===== config.mk =====
export PLATFORM = asap7
export DESIGN_NAME = led_pattern_sequencer_flat
export DESIGN_NICKNAME = d
export VERILOG_FILES = /design/src/rtl/led_pattern_sequencer_pkg.sv /design/src/rtl/led_pattern_sequencer_if.sv /design/src/rtl/led_pattern_sequencer_tick_prescaler.sv /design/src/rtl/led_pattern_sequencer.sv /design/src/flat_wrapper.sv
export SDC_FILE = /design/constraint.sdc
export NUM_CORES = 1
export LEC_CHECK = 0
export ABC_AREA = 1
export BUFFER_PORTS_ARGS = -buffer_cell BUFx2_ASAP7_75t_R
export CAP_MARGIN = 30
export CORE_UTILIZATION = 60
export CORNER = BC
export DETAILED_ROUTE_END_ITERATION = 6
export GPL_ROUTABILITY_DRIVEN = 0
export PLACE_DENSITY = 0.81
export SYNTH_ARGS = -nofsm -noshare
export SYNTH_HDL_FRONTEND = slang
export SYNTH_SLANG_ARGS = --single-unit
export TNS_END_PERCENT = 5

===== constraint.sdc =====
# times in ps, capacitances in fF
create_clock -name Clock -period 444 [get_ports Clock]
set_input_delay 44.4 -clock Clock [delete_from_list [all_inputs] [get_ports Clock]]
set_output_delay 44.4 -clock Clock [all_outputs]
set_load 2 [all_outputs]

===== src/rtl/led_pattern_sequencer_pkg.sv =====
// Shared types and switch indices for the LED chaser sequencer.
package dance_pkg;

  typedef enum logic [1:0] {
    MODE_IDLE   = 2'd0,
    MODE_LEFT   = 2'd1,
    MODE_RIGHT  = 2'd2,
    MODE_BOUNCE = 2'd3
  } mode_t;

  typedef enum logic {
    DIR_UP   = 1'b0,
    DIR_DOWN = 1'b1
  } dir_t;

  localparam int unsigned SW_LEFT   = 0;
  localparam int unsigned SW_RIGHT  = 1;
  localparam int unsigned SW_BOUNCE = 2;
  localparam int unsigned SW_PAUSE  = 3;

  // Fixed-priority mode selection: left beats right beats bounce.
  function automatic mode_t arbitrate(input logic [3:0] req);
    if (req[SW_LEFT])   return MODE_LEFT;
    if (req[SW_RIGHT])  return MODE_RIGHT;
    if (req[SW_BOUNCE]) return MODE_BOUNCE;
    return MODE_IDLE;
  endfunction

endpackage


===== src/rtl/led_pattern_sequencer_if.sv =====
// Switch input and LED/status outputs of the chaser sequencer.
interface led_pattern_sequencer_if #(
  parameter int unsigned N_LEDS = 18
);
  import dance_pkg::*;

  localparam int unsigned POS_W = $clog2(N_LEDS);

  logic [17:0]       SW;
  logic [N_LEDS-1:0] led;
  logic [POS_W-1:0]  position;
  mode_t             mode;
  logic              tick;

  modport master (output SW, input led, position, mode, tick);
  modport slave  (input SW, output led, position, mode, tick);

endinterface


===== src/rtl/led_pattern_sequencer_tick_prescaler.sv =====
// Modulo-TICK_DIV step prescaler.
module tick_prescaler #(
  parameter int unsigned TICK_DIV = 33554432
) (
  input  logic Clock,
  input  logic Reset,
  output logic tick
);

  localparam int unsigned CW = (TICK_DIV > 2) ? $clog2(TICK_DIV) : 1;
  localparam logic [CW-1:0] LAST = CW'(TICK_DIV - 1);
  localparam logic [CW-1:0] PRE  = CW'(TICK_DIV - 2);

  logic [CW-1:0] cnt;

  // tick is registered one count early so it is high exactly while cnt == TICK_DIV-1,
  // letting the consumer act on the same edge where the count wraps.
  always_ff @(posedge Clock or posedge Reset) begin
    if (Reset) begin
      cnt  <= '0;
      tick <= 1'b0;
    end else begin
      cnt  <= (cnt == LAST) ? '0 : cnt + CW'(1);
      tick <= (cnt == PRE);
    end
  end

endmodule


===== src/rtl/led_pattern_sequencer.sv =====
// 18-LED chaser: switch synchronizer, mode arbiter and pattern state machine.
module led_pattern_sequencer
  import dance_pkg::*;
#(
  parameter int unsigned N_LEDS   = 18,
  parameter int unsigned TICK_DIV = 33554432
) (
  input logic                    Clock,
  input logic                    Reset,
  led_pattern_sequencer_if.slave bus
);

  localparam int unsigned POS_W = $clog2(N_LEDS);
  localparam logic [POS_W-1:0] LAST = POS_W'(N_LEDS - 1);
  localparam logic [POS_W-1:0] ONE  = POS_W'(1);

  logic [3:0]        sync1;
  logic [3:0]        req;
  logic              step_due;
  logic              step;
  logic              tick_q;
  mode_t             mode_q, nxt_mode, want;
  dir_t              dir_q, nxt_dir;
  logic [POS_W-1:0]  pos_q, nxt_pos;
  logic [N_LEDS-1:0] led_q, nxt_led;
  logic              unused_sw;

  assign unused_sw = ^bus.SW[17:4];

  tick_prescaler #(.TICK_DIV(TICK_DIV)) u_prescaler (
    .Clock (Clock),
    .Reset (Reset),
    .tick  (step_due)
  );

  assign step = step_due & ~req[SW_PAUSE];
  assign want = arbitrate(req);

  always_comb begin
    nxt_mode = mode_q;
    nxt_pos  = pos_q;
    nxt_dir  = dir_q;
    if (want != mode_q) begin
      nxt_mode = want;
      nxt_pos  = '0;
      if (want == MODE_RIGHT)  nxt_pos = LAST;
      if (want == MODE_BOUNCE) nxt_dir = DIR_UP;
    end else begin
      case (mode_q)
        MODE_LEFT:  nxt_pos = (pos_q == LAST) ? '0 : pos_q + ONE;
        MODE_RIGHT: nxt_pos = (pos_q == '0) ? LAST : pos_q - ONE;
        MODE_BOUNCE: begin
          // Reverse on reaching an end so each endpoint is shown for one step only.
          if (dir_q == DIR_UP) begin
            if (pos_q == LAST) begin
              nxt_pos = LAST - ONE;
              nxt_dir = DIR_DOWN;
            end else begin
              nxt_pos = pos_q + ONE;
            end
          end else begin
            if (pos_q == '0) begin
              nxt_pos = ONE;
              nxt_dir = DIR_UP;
            end else begin
              nxt_pos = pos_q - ONE;
            end
          end
        end
        default: nxt_pos = pos_q;
      endcase
    end
    nxt_led = (nxt_mode == MODE_IDLE) ? '0 : (N_LEDS'(1) << nxt_pos);
  end

  always_ff @(posedge Clock or posedge Reset) begin
    if (Reset) begin
      sync1  <= '0;
      req    <= '0;
      tick_q <= 1'b0;
      mode_q <= MODE_IDLE;
      dir_q  <= DIR_UP;
      pos_q  <= '0;
      led_q  <= '0;
    end else begin
      sync1  <= bus.SW[3:0];
      req    <= sync1;
      tick_q <= step_due;
      if (step) begin
        mode_q <= nxt_mode;
        dir_q  <= nxt_dir;
        pos_q  <= nxt_pos;
        led_q  <= nxt_led;
      end
    end
  end

  assign bus.led      = led_q;
  assign bus.position = pos_q;
  assign bus.mode     = mode_q;
  assign bus.tick     = tick_q;

endmodule


===== src/flat_wrapper.sv =====
// flat-port wrapper written by rule: the top's interface ports become plain ports
module led_pattern_sequencer_flat import dance_pkg::*;
#(
  parameter int unsigned N_LEDS   = 18,
  parameter int unsigned TICK_DIV = 33554432
)
  (Clock, Reset, bus_SW, bus_led, bus_position, bus_mode, bus_tick);
  led_pattern_sequencer_if #(.N_LEDS(N_LEDS)) bus_i ();
  input logic Clock;
  input logic Reset;
  input wire logic [$bits(bus_i.SW)-1:0] bus_SW;
  output wire logic [$bits(bus_i.led)-1:0] bus_led;
  output wire logic [$bits(bus_i.position)-1:0] bus_position;
  output wire logic [$bits(bus_i.mode)-1:0] bus_mode;
  output wire logic [$bits(bus_i.tick)-1:0] bus_tick;
  assign bus_i.SW = bus_SW;
  assign bus_led = bus_i.led;
  assign bus_position = bus_i.position;
  assign bus_mode = bus_i.mode;
  assign bus_tick = bus_i.tick;
  led_pattern_sequencer #(.N_LEDS(N_LEDS), .TICK_DIV(TICK_DIV)) u_core (.Clock(Clock), .Reset(Reset), .bus(bus_i));
endmodule

==> Word level (Yosys, flattened, before mapping) <==
Index checks and enable logic that the tools add are counted.
{ "word_totals": {"out_inout_bits": 26, "word_cells": 58, "inputBits": 20, "reg_bits": 61} }
{ "classes": {"eq_ne": 10, "n_bitwise": 2, "n_reduce_logical": 4, "n_mux": 29, "shifts": 1, "n_addsub": 3} }
{ "op_table": {"columns": ["op", "n"], "rows": [
  ["equality test 25 bit, second input constant", 2],
  ["two-way mux 5 bit", 7],
  ["adder 25 x 1 -> 25 bit, second input constant", 1],
  ["two-way mux 25 bit", 1],
  ["two-way mux 18 bit", 1],
  ["<< shifter 1 x 5 -> 18 bit, first input constant", 1],
  ["one-hot mux 5 bit (3 select lines)", 1],
  ["two-way mux 2 bit", 7],
  ["two-way mux 1 bit", 12],
  ["equality test 2 bit, second input constant", 4],
  ["adder 5 x 1 -> 5 bit, second input constant", 1],
  ["equality test 5 bit, second input constant", 1],
  ["logical NOT 5 bit", 1],
  ["subtractor 5 x 1 -> 5 bit, second input constant", 1],
  ["AND reduction 3 bit", 1],
  ["equality test 2 x 1 -> 1 bit, second input constant", 1],
  ["logical NOT 2 bit", 1],
  ["!= test 2 bit", 1],
  ["!= test 2 bit, second input constant", 1],
  ["nonzero test 2 bit", 1],
  ["AND 1 bit", 1],
  ["inverter 1 bit", 1]
]} }

==> Longest topological paths before layout <==
Gate-level depths: netlist of the first run.
{ "depth": {"ltp_word": 12, "mapped_depth": 11, "mapped_depth_nobuf": 10} }

==> By module <==
Synthesis of the first run repeated with hierarchy kept, for this count alone.
{ "unflattened": {"hier_cells": 414, "area_unflattened_um2": 56.775} }
{ "modules_own_cells": {"columns": ["module", "instances", "seq_area_each_um2", "cells_per_inst", "area_each_um2"], "rows": [
  ["led_pattern_sequencer", 1, 13.268, 276, 35.211],
  ["tick_prescaler", 1, 9.856, 138, 21.564]
]} }

==> Worst setup path after synthesis of the first run <==
Ideal clock, no wire load.
{ "synth_path": {"path_kind": "register -> register", "start": "register u_core.req[1]", "end": "register u_core.led_q[9], in the netlist u_core.bus.led[9]", "required_time_ps": 428.8, "path_stages_with_launch": 10, "t_arrival_ps": 196.5, "setup_ps": 15.2, "synth_period_minus_slack_ps": 211.8, "n_path_buf": 0, "slack_ps": 232.2, "cell_sequence": "DFFASRHQNx1 INVx1 OAI21x1 XOR2x1 NOR2x2 OAI21x1 NOR2x2 INVx8 NAND3x1 OAI21x1"} }
{ "synth_via": {"elab_chain_cells": 10, "elab_cells_between_ends": 15, "classes_between": "2 x eq/ne; 1 x shift; 11 x mux; 1 x reduce/logical"} }
{ "synth_lines": {"columns": ["item", "line", "source"], "rows": [
  ["start, declared", "led_pattern_sequencer.sv:18", "logic [3:0] req;"],
  ["start signal, assigned", "led_pattern_sequencer.sv:87", "req <= sync1;"],
  ["two-way mux 2 bit", "led_pattern_sequencer_pkg.sv:24", "if (req[SW_RIGHT]) return MODE_RIGHT;"],
  ["two-way mux 2 bit", "led_pattern_sequencer_pkg.sv:25", "if (req[SW_BOUNCE]) return MODE_BOUNCE;"],
  ["two-way mux 2 bit", "led_pattern_sequencer_pkg.sv:26", "return MODE_IDLE;"],
  ["two-way mux 2 bit *", "led_pattern_sequencer_pkg.sv:25", null],
  ["two-way mux 2 bit *", "led_pattern_sequencer_pkg.sv:24", null],
  ["equality test 2 bit", "led_pattern_sequencer.sv:46", "if (want == MODE_RIGHT) nxt_pos = LAST;"],
  ["two-way mux 5 bit", "led_pattern_sequencer.sv:46", null],
  ["two-way mux 5 bit", "led_pattern_sequencer.sv:43", "if (want != mode_q) begin"],
  ["<< shifter 1 x 5 -> 18 bit", "led_pattern_sequencer.sv:73", "nxt_led = (nxt_mode == MODE_IDLE) ? '0 : (N_LEDS'(1) << nxt_pos);"],
  ["two-way mux 18 bit *", "led_pattern_sequencer.sv:73", null],
  ["end signal, assigned", "led_pattern_sequencer.sv:93", "led_q <= nxt_led;"],
  ["end, declared", "led_pattern_sequencer.sv:25", "logic [N_LEDS-1:0] led_q, nxt_led;"]
]} }
Every way passes the cells marked *; elsewhere a longest branch is shown, timed or not. The select of a mux whose other input is x is not followed.
A chain may end at the register's enable or synchronous reset.

==> Worst setup path after layout of the first run <==
{ "layout_path": {"start": "register u_core.req[3]", "end": "register u_core.led_q[6], in the netlist u_core.bus.led[6]"} }
{ "layout_via": {"elab_chain_cells": 2} }
{ "layout_lines": {"columns": ["item", "line", "source"], "rows": [
  ["inverter 1 bit", "led_pattern_sequencer.sv:36", "assign step = step_due & ~req[SW_PAUSE];"],
  ["AND 1 bit", "led_pattern_sequencer.sv:36", null]
]} }
Every way passes these cells.

==> metrics.csv, run 1 <==
stage;metric;value;unit
pwr;power_density;5040;nW/um^2
pwr;peakVddDrop;0.00145;V
clocking;clk_path_buf_depth;2;
cells_and_area;area_delta_synth_final;15.3;%
worst_setup_path;crit_top_cell;INVx1;
cells_and_area;multi_input_area;24.3;um^2
routing;vias_per_cell;6.07;
sta;fin_crit_sh;60.1;%
sta;finalSetupTns;0;ps
worst_setup_path;worstPathArrival;298;ps
cells_and_area;post-route-util;70.4;%
die;die-area;127;um^2
sta;tightest_slew;167;ps
worst_setup_path;cpMaxStageDelayCell;DFFASRHQNx1;
cells_and_area;fillers;445;
placement;port-buffer-count;31;
worst_setup_path;path_class;flip-flop to flip-flop;
cells_and_area;antenna_cells;0;
clocking;cts_resized;0;
worst_setup_path;rrSetupSlack;177;ps
min_path;min-delay-start;bus_SW[0];
placement;detailed_place_hpwl;590;um
clocking;clk_latency;45;ps
global_route;grt_pass1_wl;1340;um
synth;ys_seq_area_share;44.7;%
min_path;hp-class;input pin to flip-flop;
placement;place_worst_setup_slack;181;ps
clocking;cts_setup_buffers;0;
placement;postPlaceCellArea;57.7;um^2
sta;final-setup-viol-count;0;
sta;whs;7.80;ps
cells_and_area;final_area;59.6;um^2
job;maxCapViolations;0;
synth;ys_warn_count;1;
die;initial_core_util;61.0;%
synth;synthDistinctLibCells;30;
worst_setup_path;crit_path_start_kind;flip-flop;
routing;vias;3172;
min_path;hold_path_end;u_core.sync1[0]$_DFF_PP0_;
sta;maxSlewHeadroom;47.9;%
synth;synth.top_cells.by_area;DFFASRHQNx1 (45%), OAI21x1 (7.4%), XOR2x2 (7.1%);
min_path;hold_depth;2;
sta;rsz0062_at_grt;false;
routing;drt_iter0_markers;96;
worst_setup_path;cp_num_buf_inv;2;
die;ios;46;
synth;syn-mean-instance-area;0.147;um^2
die;die_h;11.3;um
clocking;htree_levels;3;
worst_setup_path;critical_path_required;475;ps
worst_setup_path;cp_max_fo;19;
pwr;power;0.300;mW
cells_and_area;nets;470;
cells_and_area;regArea;23.1;um^2
sta;finalCriticalPeriod;267;ps
sta;timing.final.ws_setup;177;ps
global_route;grt_most_used_layer;M3;
global_route;grt_pass1_vias;3058;
cells_and_area;instances_no_fill;523;
die;row_count;34;
routing;drc;0;
pwr;p_leak;28.7;nW
synth;synth_flop_cell;DFFASRHQNx1;
die;core_area;84.8;um^2
synth;synthesis.instances;353;
global_route;track_usage;8.25;%
die;die_x;11.3;um
routing;ant_nets;0;
cells_and_area;drive_above_1_share;23.1;%
clocking;root_buffer;BUFx2;
outcome;status;finished clean;
synth;async_reset_ff_share;100;%
global_route;grt_use_m3;17.7;%
worst_setup_path;cp_top_family;flip-flops;
routing;routed_wl;781;um
clocking;clkTransAtPathRegs;23;ps
routing;drt_pass1_iterations;3;
worst_setup_path;end_kind;flip-flop;
sta;finalHoldViolCount;0;
sta;max_freq;3750;MHz
synth;synthTopCellsByCount;DFFASRHQNx1 (61), INVx1 (61), OAI21x1 (33);
clocking;hold_buffers;4;
global_route;overflow;0;
clocking;cts_tree;done;
synth;synth_area_leader_cell;DFFASRHQNx1;
synth;synth-seq-cells;61;
global_route;global_route.usage.m2;17.0;%
worst_setup_path;path_cells;INVx1 -> NOR2x2 -> INVx1 -> AOI211x1 -> NAND2x2 -> OAI21x1;
placement;place_inst;503;
global_route;gr-usage-m4;2.65;%
synth;yosysTopAreaCellShare;44.7;%
synth;syn-cell-area;51.7;um^2
clocking;clock-sinks;61;
worst_setup_path;critPathMaxStageDelay;84;ps
worst_setup_path;worstRegToRegCells;6;
global_route;grt_max_degree;62;
worst_setup_path;r2r-start;u_core.req[3]$_DFF_PP0_;
worst_setup_path;rr_endpoint;u_core.bus.led[6]$_DFFE_PP0P_;
clocking;cts_made_buffers;9;
sta;fin_skew;3.46;ps
sta;drv_slew;0;
routing;wl_per_cell;1.49;um
## area by class of cell
cell class / instances / share of cell area, %
tie cells: 61 / 4.47
clock inverters: 2 / 0.244
clock buffers: 14 / 2.59
inverters: 68 / 5.50
flip-flops and latches: 61 / 38.8
multi-input cells: 213 / 40.7
repair buffers: 36 / 4.42
well taps: 68 / 3.32
## cells in the final DEF (no fill, tap or decap), drive strengths merged, types with 2 or more instances in the layout
cell type,instances
INV,70
DFFASRHQN,61
AND3,10
AOI21,18
NAND3,11
BUF,50
TIEHI,61
NOR3,3
AND4,3
OR4,2
AO21,27
XOR2,24
AOI211,3
NOR2,34
NAND2,33
OAI21,33
AND2,7
AND5,2
## cells by family after synthesis
| logic type | after synthesis | synth area share [%] |
|---|---|---|
| buffers and inverters | 78 | 8.29 |
| and+or+nand+nor | 105 | 21.7 |
| other | 1 | 0.0846 |
| AOI/OAI and AO/OA | 84 | 17.8 |
| DFF | 61 | 44.7 |
| xor gates and xnor gates | 24 | 7.47 |
## how the worst max path moves through the flow
stage,cells after the start,from,end,slack [ps]
CTS,6,u_core.req[3]$_DFF_PP0_,u_core.bus.led[6]$_DFFE_PP0P_,176
global placement,6,u_core.req[3]$_DFF_PP0_,u_core.bus.led[3]$_DFFE_PP0P_,186
detailed placement,6,u_core.req[3]$_DFF_PP0_,u_core.bus.led[6]$_DFFE_PP0P_,181
global route,6,u_core.req[3]$_DFF_PP0_,u_core.bus.led[6]$_DFFE_PP0P_,164
floorplan,9,u_core.req[1]$_DFF_PP0_,u_core.bus.led[9]$_DFFE_PP0P_,232
finish,6,u_core.req[3]$_DFF_PP0_,u_core.bus.led[6]$_DFFE_PP0P_,177
## routing by layer
layer  part of all wire (%)  wire length, um
M5                      3.5               27
M4                      6.5               51
M3                       53              416
M2                       36              285
M7                        0                0
M6                        0                0
## power breakdown
group,total (mW),switching [mW],internal [mW]
clock,0.157,0.0749,0.0823
sequential,0.124,0.00203,0.122
combinational,0.0192,0.0153,0.00385
## registers in the layout, summed over array words and instances (netlist names)
register / cells
u_core.sync1: 4
u_core.bus.tick: 1
u_core.bus.mode: 2
u_core.u_prescaler.tick: 1
u_core.dir_q: 1
u_core.u_prescaler.cnt: 25
u_core.bus.position: 5
u_core.bus.led: 18
u_core.req: 4
## worst reg2reg max path, delay by kind of cell (launching register included)
kind	cells	stage delay, ps
AO/OA/AOI/OAI	2	46
buffers and inverters	2	59
flip-flops	1	84
AND/OR/NAND/NOR	2	64
(Power assumes the default switching activity.)
==> run 2, diff against run 1 <==
--- a/config.mk
+++ b/config.mk
@@ -8,11 +8,11 @@
 export ABC_AREA = 1
 export BUFFER_PORTS_ARGS = -buffer_cell BUFx2_ASAP7_75t_R
 export CAP_MARGIN = 30
-export CORE_UTILIZATION = 60
+export CORE_UTILIZATION = 53
 export CORNER = BC
 export DETAILED_ROUTE_END_ITERATION = 6
 export GPL_ROUTABILITY_DRIVEN = 0
-export PLACE_DENSITY = 0.81
+export PLACE_DENSITY = 0.76
 export SYNTH_ARGS = -nofsm -noshare
 export SYNTH_HDL_FRONTEND = slang
 export SYNTH_SLANG_ARGS = --single-unit
==> constraint.sdc (replaced) <==
# times in ps, capacitances in fF
create_clock -name Clock -period 240 [get_ports Clock]
set_input_delay 24 -clock Clock [delete_from_list [all_inputs] [get_ports Clock]]
set_output_delay 24 -clock Clock [all_outputs]
set_load 2 [all_outputs]
==> run 2 against run 1 <==
Compared with the run above:
- clock-buffer cell count is 2 lower
- combinational power is 120% higher
- design area is 4.0% higher
- flip-flop and latch count stayed put
- first-iteration DRC count is 29% lower
- global-route usage is 0.66 points lower
- cell count is 5.5% higher
- total power is 82% higher
- clock skew is 0.79 ps higher
- routed wire length is 5.1% higher
- largest cell class unchanged
==> metrics.csv, run 2 (synthesized netlist as in run 1, its figures left out) <==
stage;metric;value;unit;change
cells_and_area;drive_above_1_share;27.3;%;+4.2 points
clocking;cts_resized;0;;unchanged
pwr;seq_power_share;41.6;%;+0.3 points
worst_setup_path;end_kind;flip-flop;;
sta;drv_slew;0;;unchanged
outcome;status;finished clean;;
placement;port-buffer-count;31;;unchanged
routing;wl_per_cell;1.49;um;-0.40%
sta;maxSlewHeadroom;64.4;%;+16 points
die;die_x;11.9;um;+5.3%
sta;timing.final.ws_setup;8.82;ps;-168 ps
pwr;pwr-share-comb;7.7;%;+1.3 points
job;maxCapViolations;0;;unchanged
pwr;peakVddDrop;0.00264;V;+82%
cells_and_area;post-route-util;64.9;%;-5.4 points
routing;drt_pass1_iterations;3;;unchanged
clocking;clkTransAtPathRegs;24;ps;about the same
global_route;grt_pass1_vias;3047;;-0.36%
sta;finalHoldViolCount;0;;unchanged
sta;finalCriticalPeriod;231;ps;-35.7 ps
placement;place_worst_setup_slack;10.4;ps;-170 ps
sta;rsz0062_at_grt;false;;
worst_setup_path;worstPathArrival;263;ps;-35 ps
worst_setup_path;cp_max_fo;5;;-14
clocking;clk_latency;46;ps;+2 ps
routing;wl_m2;303;um;+6.3%
die;die-area;141;um^2;+11%
routing;vias_per_cell;5.93;;-2.3%
worst_setup_path;critical_path_required;272;ps;-203 ps
clocking;htree_levels;3;;unchanged
cells_and_area;largest_reg_flops;25;;unchanged
placement;detailed_place_hpwl;617;um;+4.6%
cells_and_area;regMostFlops;u_core.u_prescaler.cnt;;
routing;wl_m4;65;um;+27%
clocking;root_buffer;BUFx2;;
die;die_h;11.9;um;+5.3%
clocking;cts_made_buffers;9;;unchanged
pwr;p_switching;0.185;mW;+100%
global_route;grt_pass1_wl;1380;um;+2.6%
pwr;swShare;33.8;%;+3.1 points
sta;final-setup-viol-count;0;;unchanged
cells_and_area;antenna_cells;0;;unchanged
placement;postPlaceCellArea;58.5;um^2;+1.5%
clocking;clock-sinks;61;;unchanged
sta;fin_crit_sh;96.3;%;+36 points
global_route;grt_max_degree;35;;-44%
sta;max_freq;4330;MHz;+15%
pwr;power_density;8820;nW/um^2;+75%
die;row_count;36;;+5.9%
pwr;p_leak;31.7;nW;+10%
clocking;clk_path_buf_depth;2;;unchanged
routing;dr_wl_m3;430;um;+3.4%
pwr;power;0.547;mW;+82%
die;core_area;95.5;um^2;+13%
global_route;track_usage;7.59;%;-0.66 points
cells_and_area;fillers;520;;+17%
routing;drc;0;;unchanged
sta;finalSetupTns;0;ps;unchanged
routing;routed_wl;821;um;+5.1%
cells_and_area;nets;495;;+5.3%
die;initial_core_util;54.1;%;-6.9 points
pwr;intPower;0.363;mW;+74%
routing;vias;3272;;+3.2%
routing;ant_nets;0;;unchanged
global_route;overflow;0;;unchanged
sta;tightest_slew;114;ps;-52.7 ps
cells_and_area;area_delta_synth_final;19.9;%;
routing;drt_iter0_markers;68;;-29%
die;ios;46;;unchanged
pwr;clkPwrFrac;50.7;%;-1.6 points
clocking;cts_tree;done;;
min_path;hp-class;input pin to asynchronous set/reset pin;;
sta;fin_skew;4.25;ps;+0.794 ps
cells_and_area;final_cell_mix;DFFASRHQNx1 (61), TIEHIx1 (61), INVx1 (60), BUFx2 (53), OAI21x1 (33);;
worst_setup_path;path_class;flip-flop to flip-flop;;
cells_and_area;final_area;62.0;um^2;+4.0%
worst_setup_path;crit_path_start_kind;flip-flop;;
run 2: changes by cell type in the layout (fill, tap and decap cells not counted), sizes merged:
cell and change:
BUF +23, INV +2
run 2: path summary, 6_finish.rpt:
| check | start | endpoint | slack [ps] | depth (start not counted) |
|---|---|---|---|---|
| max in group asynchronous | Reset | u_core.bus.led[0]$_DFFE_PP0P_ | 158 | 4 |
| setup reg to reg | u_core.bus.position[1]$_DFFE_PP0P_ | u_core.bus.led[13]$_DFFE_PP0P_ | 9 | 9 |
| min in group Clock | bus_SW[3] | u_core.sync1[3]$_DFF_PP0_ | 10 | 4 |
| hold / removal | Reset | u_core.sync1[0]$_DFF_PP0_ | 10 | 3 |
| setup / recovery | u_core.bus.position[1]$_DFFE_PP0P_ | u_core.bus.led[13]$_DFFE_PP0P_ | 9 | 9 |
| hold reg to reg | u_core.sync1[2]$_DFF_PP0_ | u_core.req[2]$_DFF_PP0_ | 31 | 1 |
run 2: final cells by class:
cell class              instances  area [um^2]  share of cell area [%]
clock inverters                 4        0.350                   0.564
repair buffers                 61         4.99                    8.04
multi-input cells             213         24.3                    39.1
clock buffers                  12         1.24                    2.00
tie cells                      61         2.67                    4.30
inverters                      68         3.30                    5.31
flip-flops and latches         61         23.1                    37.3
well taps                      72         2.10                    3.39
run 2: power by group through the flow:
stage | clock [mW] | sequential [mW] | combinational (mW)
2_1_floorplan | 0 | 0.235 | 0.0311
3_3_place_gp | 0 | 0.235 | 0.0363
3_5_place_dp | 0 | 0.235 | 0.0367
4_1_cts | 0.279 | 0.228 | 0.0412
5_1_grt | 0.293 | 0.228 | 0.0448
6_report | 0.277 | 0.228 | 0.0422
run 2: per-layer routing:
metal  vias to the layer above  track usage, %  share of wire, %
M7                           -               0                 0
M6                           0               0                 0
M5                           0            2.47               2.6
M4                          23            2.47               7.9
M3                         109            15.5                52
M2                        1845            16.7                37
M1                        1295               -                 -
run 2: what timing repair did:
item                                    4_1_cts  5_1_grt
hold endpoints to repair                      5        0
endpoints found under the setup margin        0       13
hold buffers                                 13        0
setup buffers                                 0        9
run 2: through the flow:
| stage | hold slack [ps] | std cells |
|---|---|---|
| after floorplan | 14.0 | 413 |
| after global placement | 25.1 | 514 |
| after detailed placement | 25.2 | 514 |
| after CTS | 8.59 | 543 |
| after global routing | 7.19 | 552 |
| final | 10.0 | 552 |
run 2: critical path, cell delays in order (launching register included):
cell and delay [ps]:
DFFASRHQNx1 66, NAND2x2 26, NOR2x2 14, AOI21x1 18
OAI21x1 12, AND2x2 18, NOR2x2 17, BUFx6f 20
NAND3x1 9, OAI21x1 11
==> run 3, diff against run 2 <==
--- a/config.mk
+++ b/config.mk
@@ -8,6 +8,7 @@
 export ABC_AREA = 1
 export BUFFER_PORTS_ARGS = -buffer_cell BUFx2_ASAP7_75t_R
 export CAP_MARGIN = 30
+export CORE_ASPECT_RATIO = 1.5
 export CORE_UTILIZATION = 53
 export CORNER = BC
 export DETAILED_ROUTE_END_ITERATION = 6
==> run 3 against run 2 <==
Compared with the run above:
- cell count is 1.4% higher
- sequential power barely moved
- clock-buffer cell count increased by 2
- critical path depth did not move
- combinational power down 4%
- worst hold slack better by 2.6 ps
- routed wire length fell by 1.6%
- critical path type unchanged
- core utilization about the same
- total power decreased by 0.80%
- clock skew down 1.6 ps
- sequential share of layout area up 0.21 points
==> metrics.csv, run 3 (synthesized netlist as in run 1, its figures left out) <==
stage;metric;value;unit;change
outcome;status;finished clean;;
placement;port-buffer-count;31;;unchanged
routing;drc;0;;unchanged
cells_and_area;largest_reg_flops;25;;unchanged
pwr;swShare;29.8;%;-4.0 points
worst_setup_path;path_cells;INVx2 -> NOR2x1 -> AOI21x1 -> AOI21x1 -> AND2x2 -> NOR2x2 -> INVx8 -> NAND3x1 -> OAI21x1;;
sta;timing.final.ws_setup;8.51;ps;-0.305 ps
pwr;power;0.543;mW;-0.80%
global_route;grt_pass1_vias;3131;;+2.8%
pwr;pwr-share-comb;7.4;%;-0.3 points
worst_setup_path;cp_num_buf_inv;2;;+1
global_route;grt_max_degree;62;;+77%
worst_setup_path;path_class;flip-flop to flip-flop;;
pwr;seq_power_share;42.3;%;+0.7 points
worst_setup_path;worstPathArrival;262;ps;about the same
worst_setup_path;critical_path_required;271;ps;-2 ps
routing;vias_per_cell;5.68;;-4.2%
sta;finalSetupTns;0;ps;unchanged
worst_setup_path;cp_max_fo;10;;+5
placement;detailed_place_hpwl;631;um;+2.2%
clocking;clock-sinks;61;;unchanged
die;die_x;10.1;um;-15%
global_route;grt_pass1_wl;1400;um;+2.0%
pwr;intPower;0.381;mW;+5.2%
sta;tightest_slew;139;ps;+25.2 ps
sta;drv_slew;0;;unchanged
sta;maxSlewHeadroom;56.5;%;-7.9 points
sta;final-setup-viol-count;0;;unchanged
global_route;track_usage;7.80;%;+0.22 points
sta;rsz0062_at_grt;false;;
die;die_h;14.1;um;+19%
cells_and_area;post-route-util;65.0;%;about the same
routing;vias;3181;;-2.8%
die;ios;46;;unchanged
min_path;hp-class;input pin to flip-flop;;
clocking;clk_path_buf_depth;2;;unchanged
cells_and_area;drive_above_1_share;25.8;%;-1.4 points
clocking;cts_tree;done;;
cells_and_area;regMostFlops;u_core.u_prescaler.cnt;;
sta;max_freq;4320;MHz;-0.13%
clocking;htree_levels;3;;unchanged
cells_and_area;nets;488;;-1.4%
die;initial_core_util;54.5;%;+0.33 points
die;row_count;44;;+22%
worst_setup_path;end_kind;flip-flop;;
worst_setup_path;crit_top_cell;AOI21x1;;
worst_setup_path;endpoint;u_core.bus.led[9]$_DFFE_PP0P_;;
die;core_area;94.9;um^2;-0.61%
cells_and_area;antenna_cells;0;;unchanged
clocking;clkTransAtPathRegs;14;ps;-10 ps
worst_setup_path;worstRegToRegCells;9;;unchanged
worst_setup_path;rr_endpoint;u_core.bus.led[9]$_DFFE_PP0P_;;
placement;place_worst_setup_slack;9.15;ps;-1.24 ps
worst_setup_path;path_depth;9;;unchanged
cells_and_area;final_area;61.7;um^2;-0.56%
pwr;p_switching;0.162;mW;-13%
sta;finalHoldViolCount;0;;unchanged
clocking;cts_resized;0;;unchanged
worst_setup_path;crit_path_start_kind;flip-flop;;
worst_setup_path;cp_top_family;simple AND/OR/NAND/NOR gates;;
worst_setup_path;rrSetupSlack;9;ps;about the same
global_route;overflow;0;;unchanged
min_path;min-delay-start;bus_SW[3];;
routing;ant_nets;0;;unchanged
clocking;root_buffer;BUFx4;;
sta;finalCriticalPeriod;231;ps;+0.305 ps
sta;fin_crit_sh;96.5;%;+0.13 points
die;die-area;142;um^2;+0.57%
job;maxCapViolations;0;;unchanged
pwr;power_density;8800;nW/um^2;-0.23%
routing;drt_iter0_markers;65;;-4.4%
cells_and_area;area_delta_synth_final;19.3;%;
placement;postPlaceCellArea;59.1;um^2;+0.97%
worst_setup_path;crit_start;u_core.bus.position[1]$_DFFE_PP0P_;;
routing;drt_pass1_iterations;4;;+1
cells_and_area;final_cell_mix;INVx1 (61), DFFASRHQNx1 (61), TIEHIx1 (61), BUFx2 (46), OAI21x1 (33);;
worst_setup_path;critPathMaxStageDelay;64;ps;-2 ps
clocking;cts_made_buffers;9;;unchanged
worst_setup_path;cpMaxStageDelayCell;DFFASRHQNx1;;
pwr;clkPwrFrac;50.3;%;-0.4 points
routing;wl_per_cell;1.44;um;-3.0%
routing;routed_wl;808;um;-1.6%
min_path;hold_depth;4;;
cells_and_area;instances_no_fill;560;;+1.4%
pwr;p_leak;30.6;nW;-3.4%
clocking;clk_latency;45;ps;about the same
worst_setup_path;r2r-start;u_core.bus.position[1]$_DFFE_PP0P_;;
sta;whs;12.7;ps;+2.64 ps
sta;fin_skew;2.66;ps;-1.60 ps
placement;place_inst;532;;+3.5%
pwr;peakVddDrop;0.00288;V;+9.2%
[run 3: changes by cell type in the layout (fill, tap and decap cells not counted)]
cell    previous run  this run
INVx5              1         0
BUFx3             12         9
INVx1             60        61
BUFx2             53        46
INVx4              2         0
BUFx4              0         9
BUFx12             1         0
BUFx6f             5         2
INVx2              4         3
[run 3: final cells by class]
cell class	count	area, um^2
tap	88	2.57
clock inverter	1	0.0729
multi-input combinational	213	24.3
sequential	61	23.1
timing repair buffer	54	4.21
fill	555	33.3
clock buffer	14	1.49
inverter	68	3.28
tie	61	2.67
[run 3: timing repair]
action,4_1_cts,5_1_grt
endpoints found under the hold margin,4,3
hold buffers,9,3
setup buffers,0,1
setup endpoints to repair,0,9
[run 3: worst min path at each step]
| stage | to |
|---|---|
| 6_report | u_core.sync1[3]$_DFF_PP0_ |
| 5_1_grt | u_core.sync1[3]$_DFF_PP0_ |
| 4_1_cts | u_core.sync1[0]$_DFF_PP0_ |
| 3_5_place_dp | u_core.sync1[0]$_DFF_PP0_ |
| 3_3_place_gp | u_core.sync1[0]$_DFF_PP0_ |
| 2_1_floorplan | u_core.sync1[0]$_DFF_PP0_ |
[run 3: worst register-to-register path: stages (launching register included)]
cell and delay (ps):
DFFASRHQNx1 64, INVx2 16, NOR2x1 18, AOI21x1 19, AOI21x1 12, AND2x2 18
NOR2x2 25, INVx8 22, NAND3x1 12, OAI21x1 12
[run 3: routing by layer]
metal / wire [um] / up-vias / GRT usage, %
M1: - / 1280 / -
M2: 267 / 1769 / 14.9
M3: 467 / 93 / 17.6
M4: 42 / 39 / 2.45
M5: 30 / 0 / 2.86
M6: 0 / 0 / 0
M7: 0 / - / 0
[run 3: power groups by stage]
stage / logic [mW] / clock network, mW / registers (mW)
finish: 0.0404 / 0.273 / 0.230
global route: 0.0432 / 0.289 / 0.230
CTS: 0.0391 / 0.277 / 0.230
detailed placement: 0.0360 / 0 / 0.235
global placement: 0.0357 / 0 / 0.235
floorplan: 0.0311 / 0 / 0.235
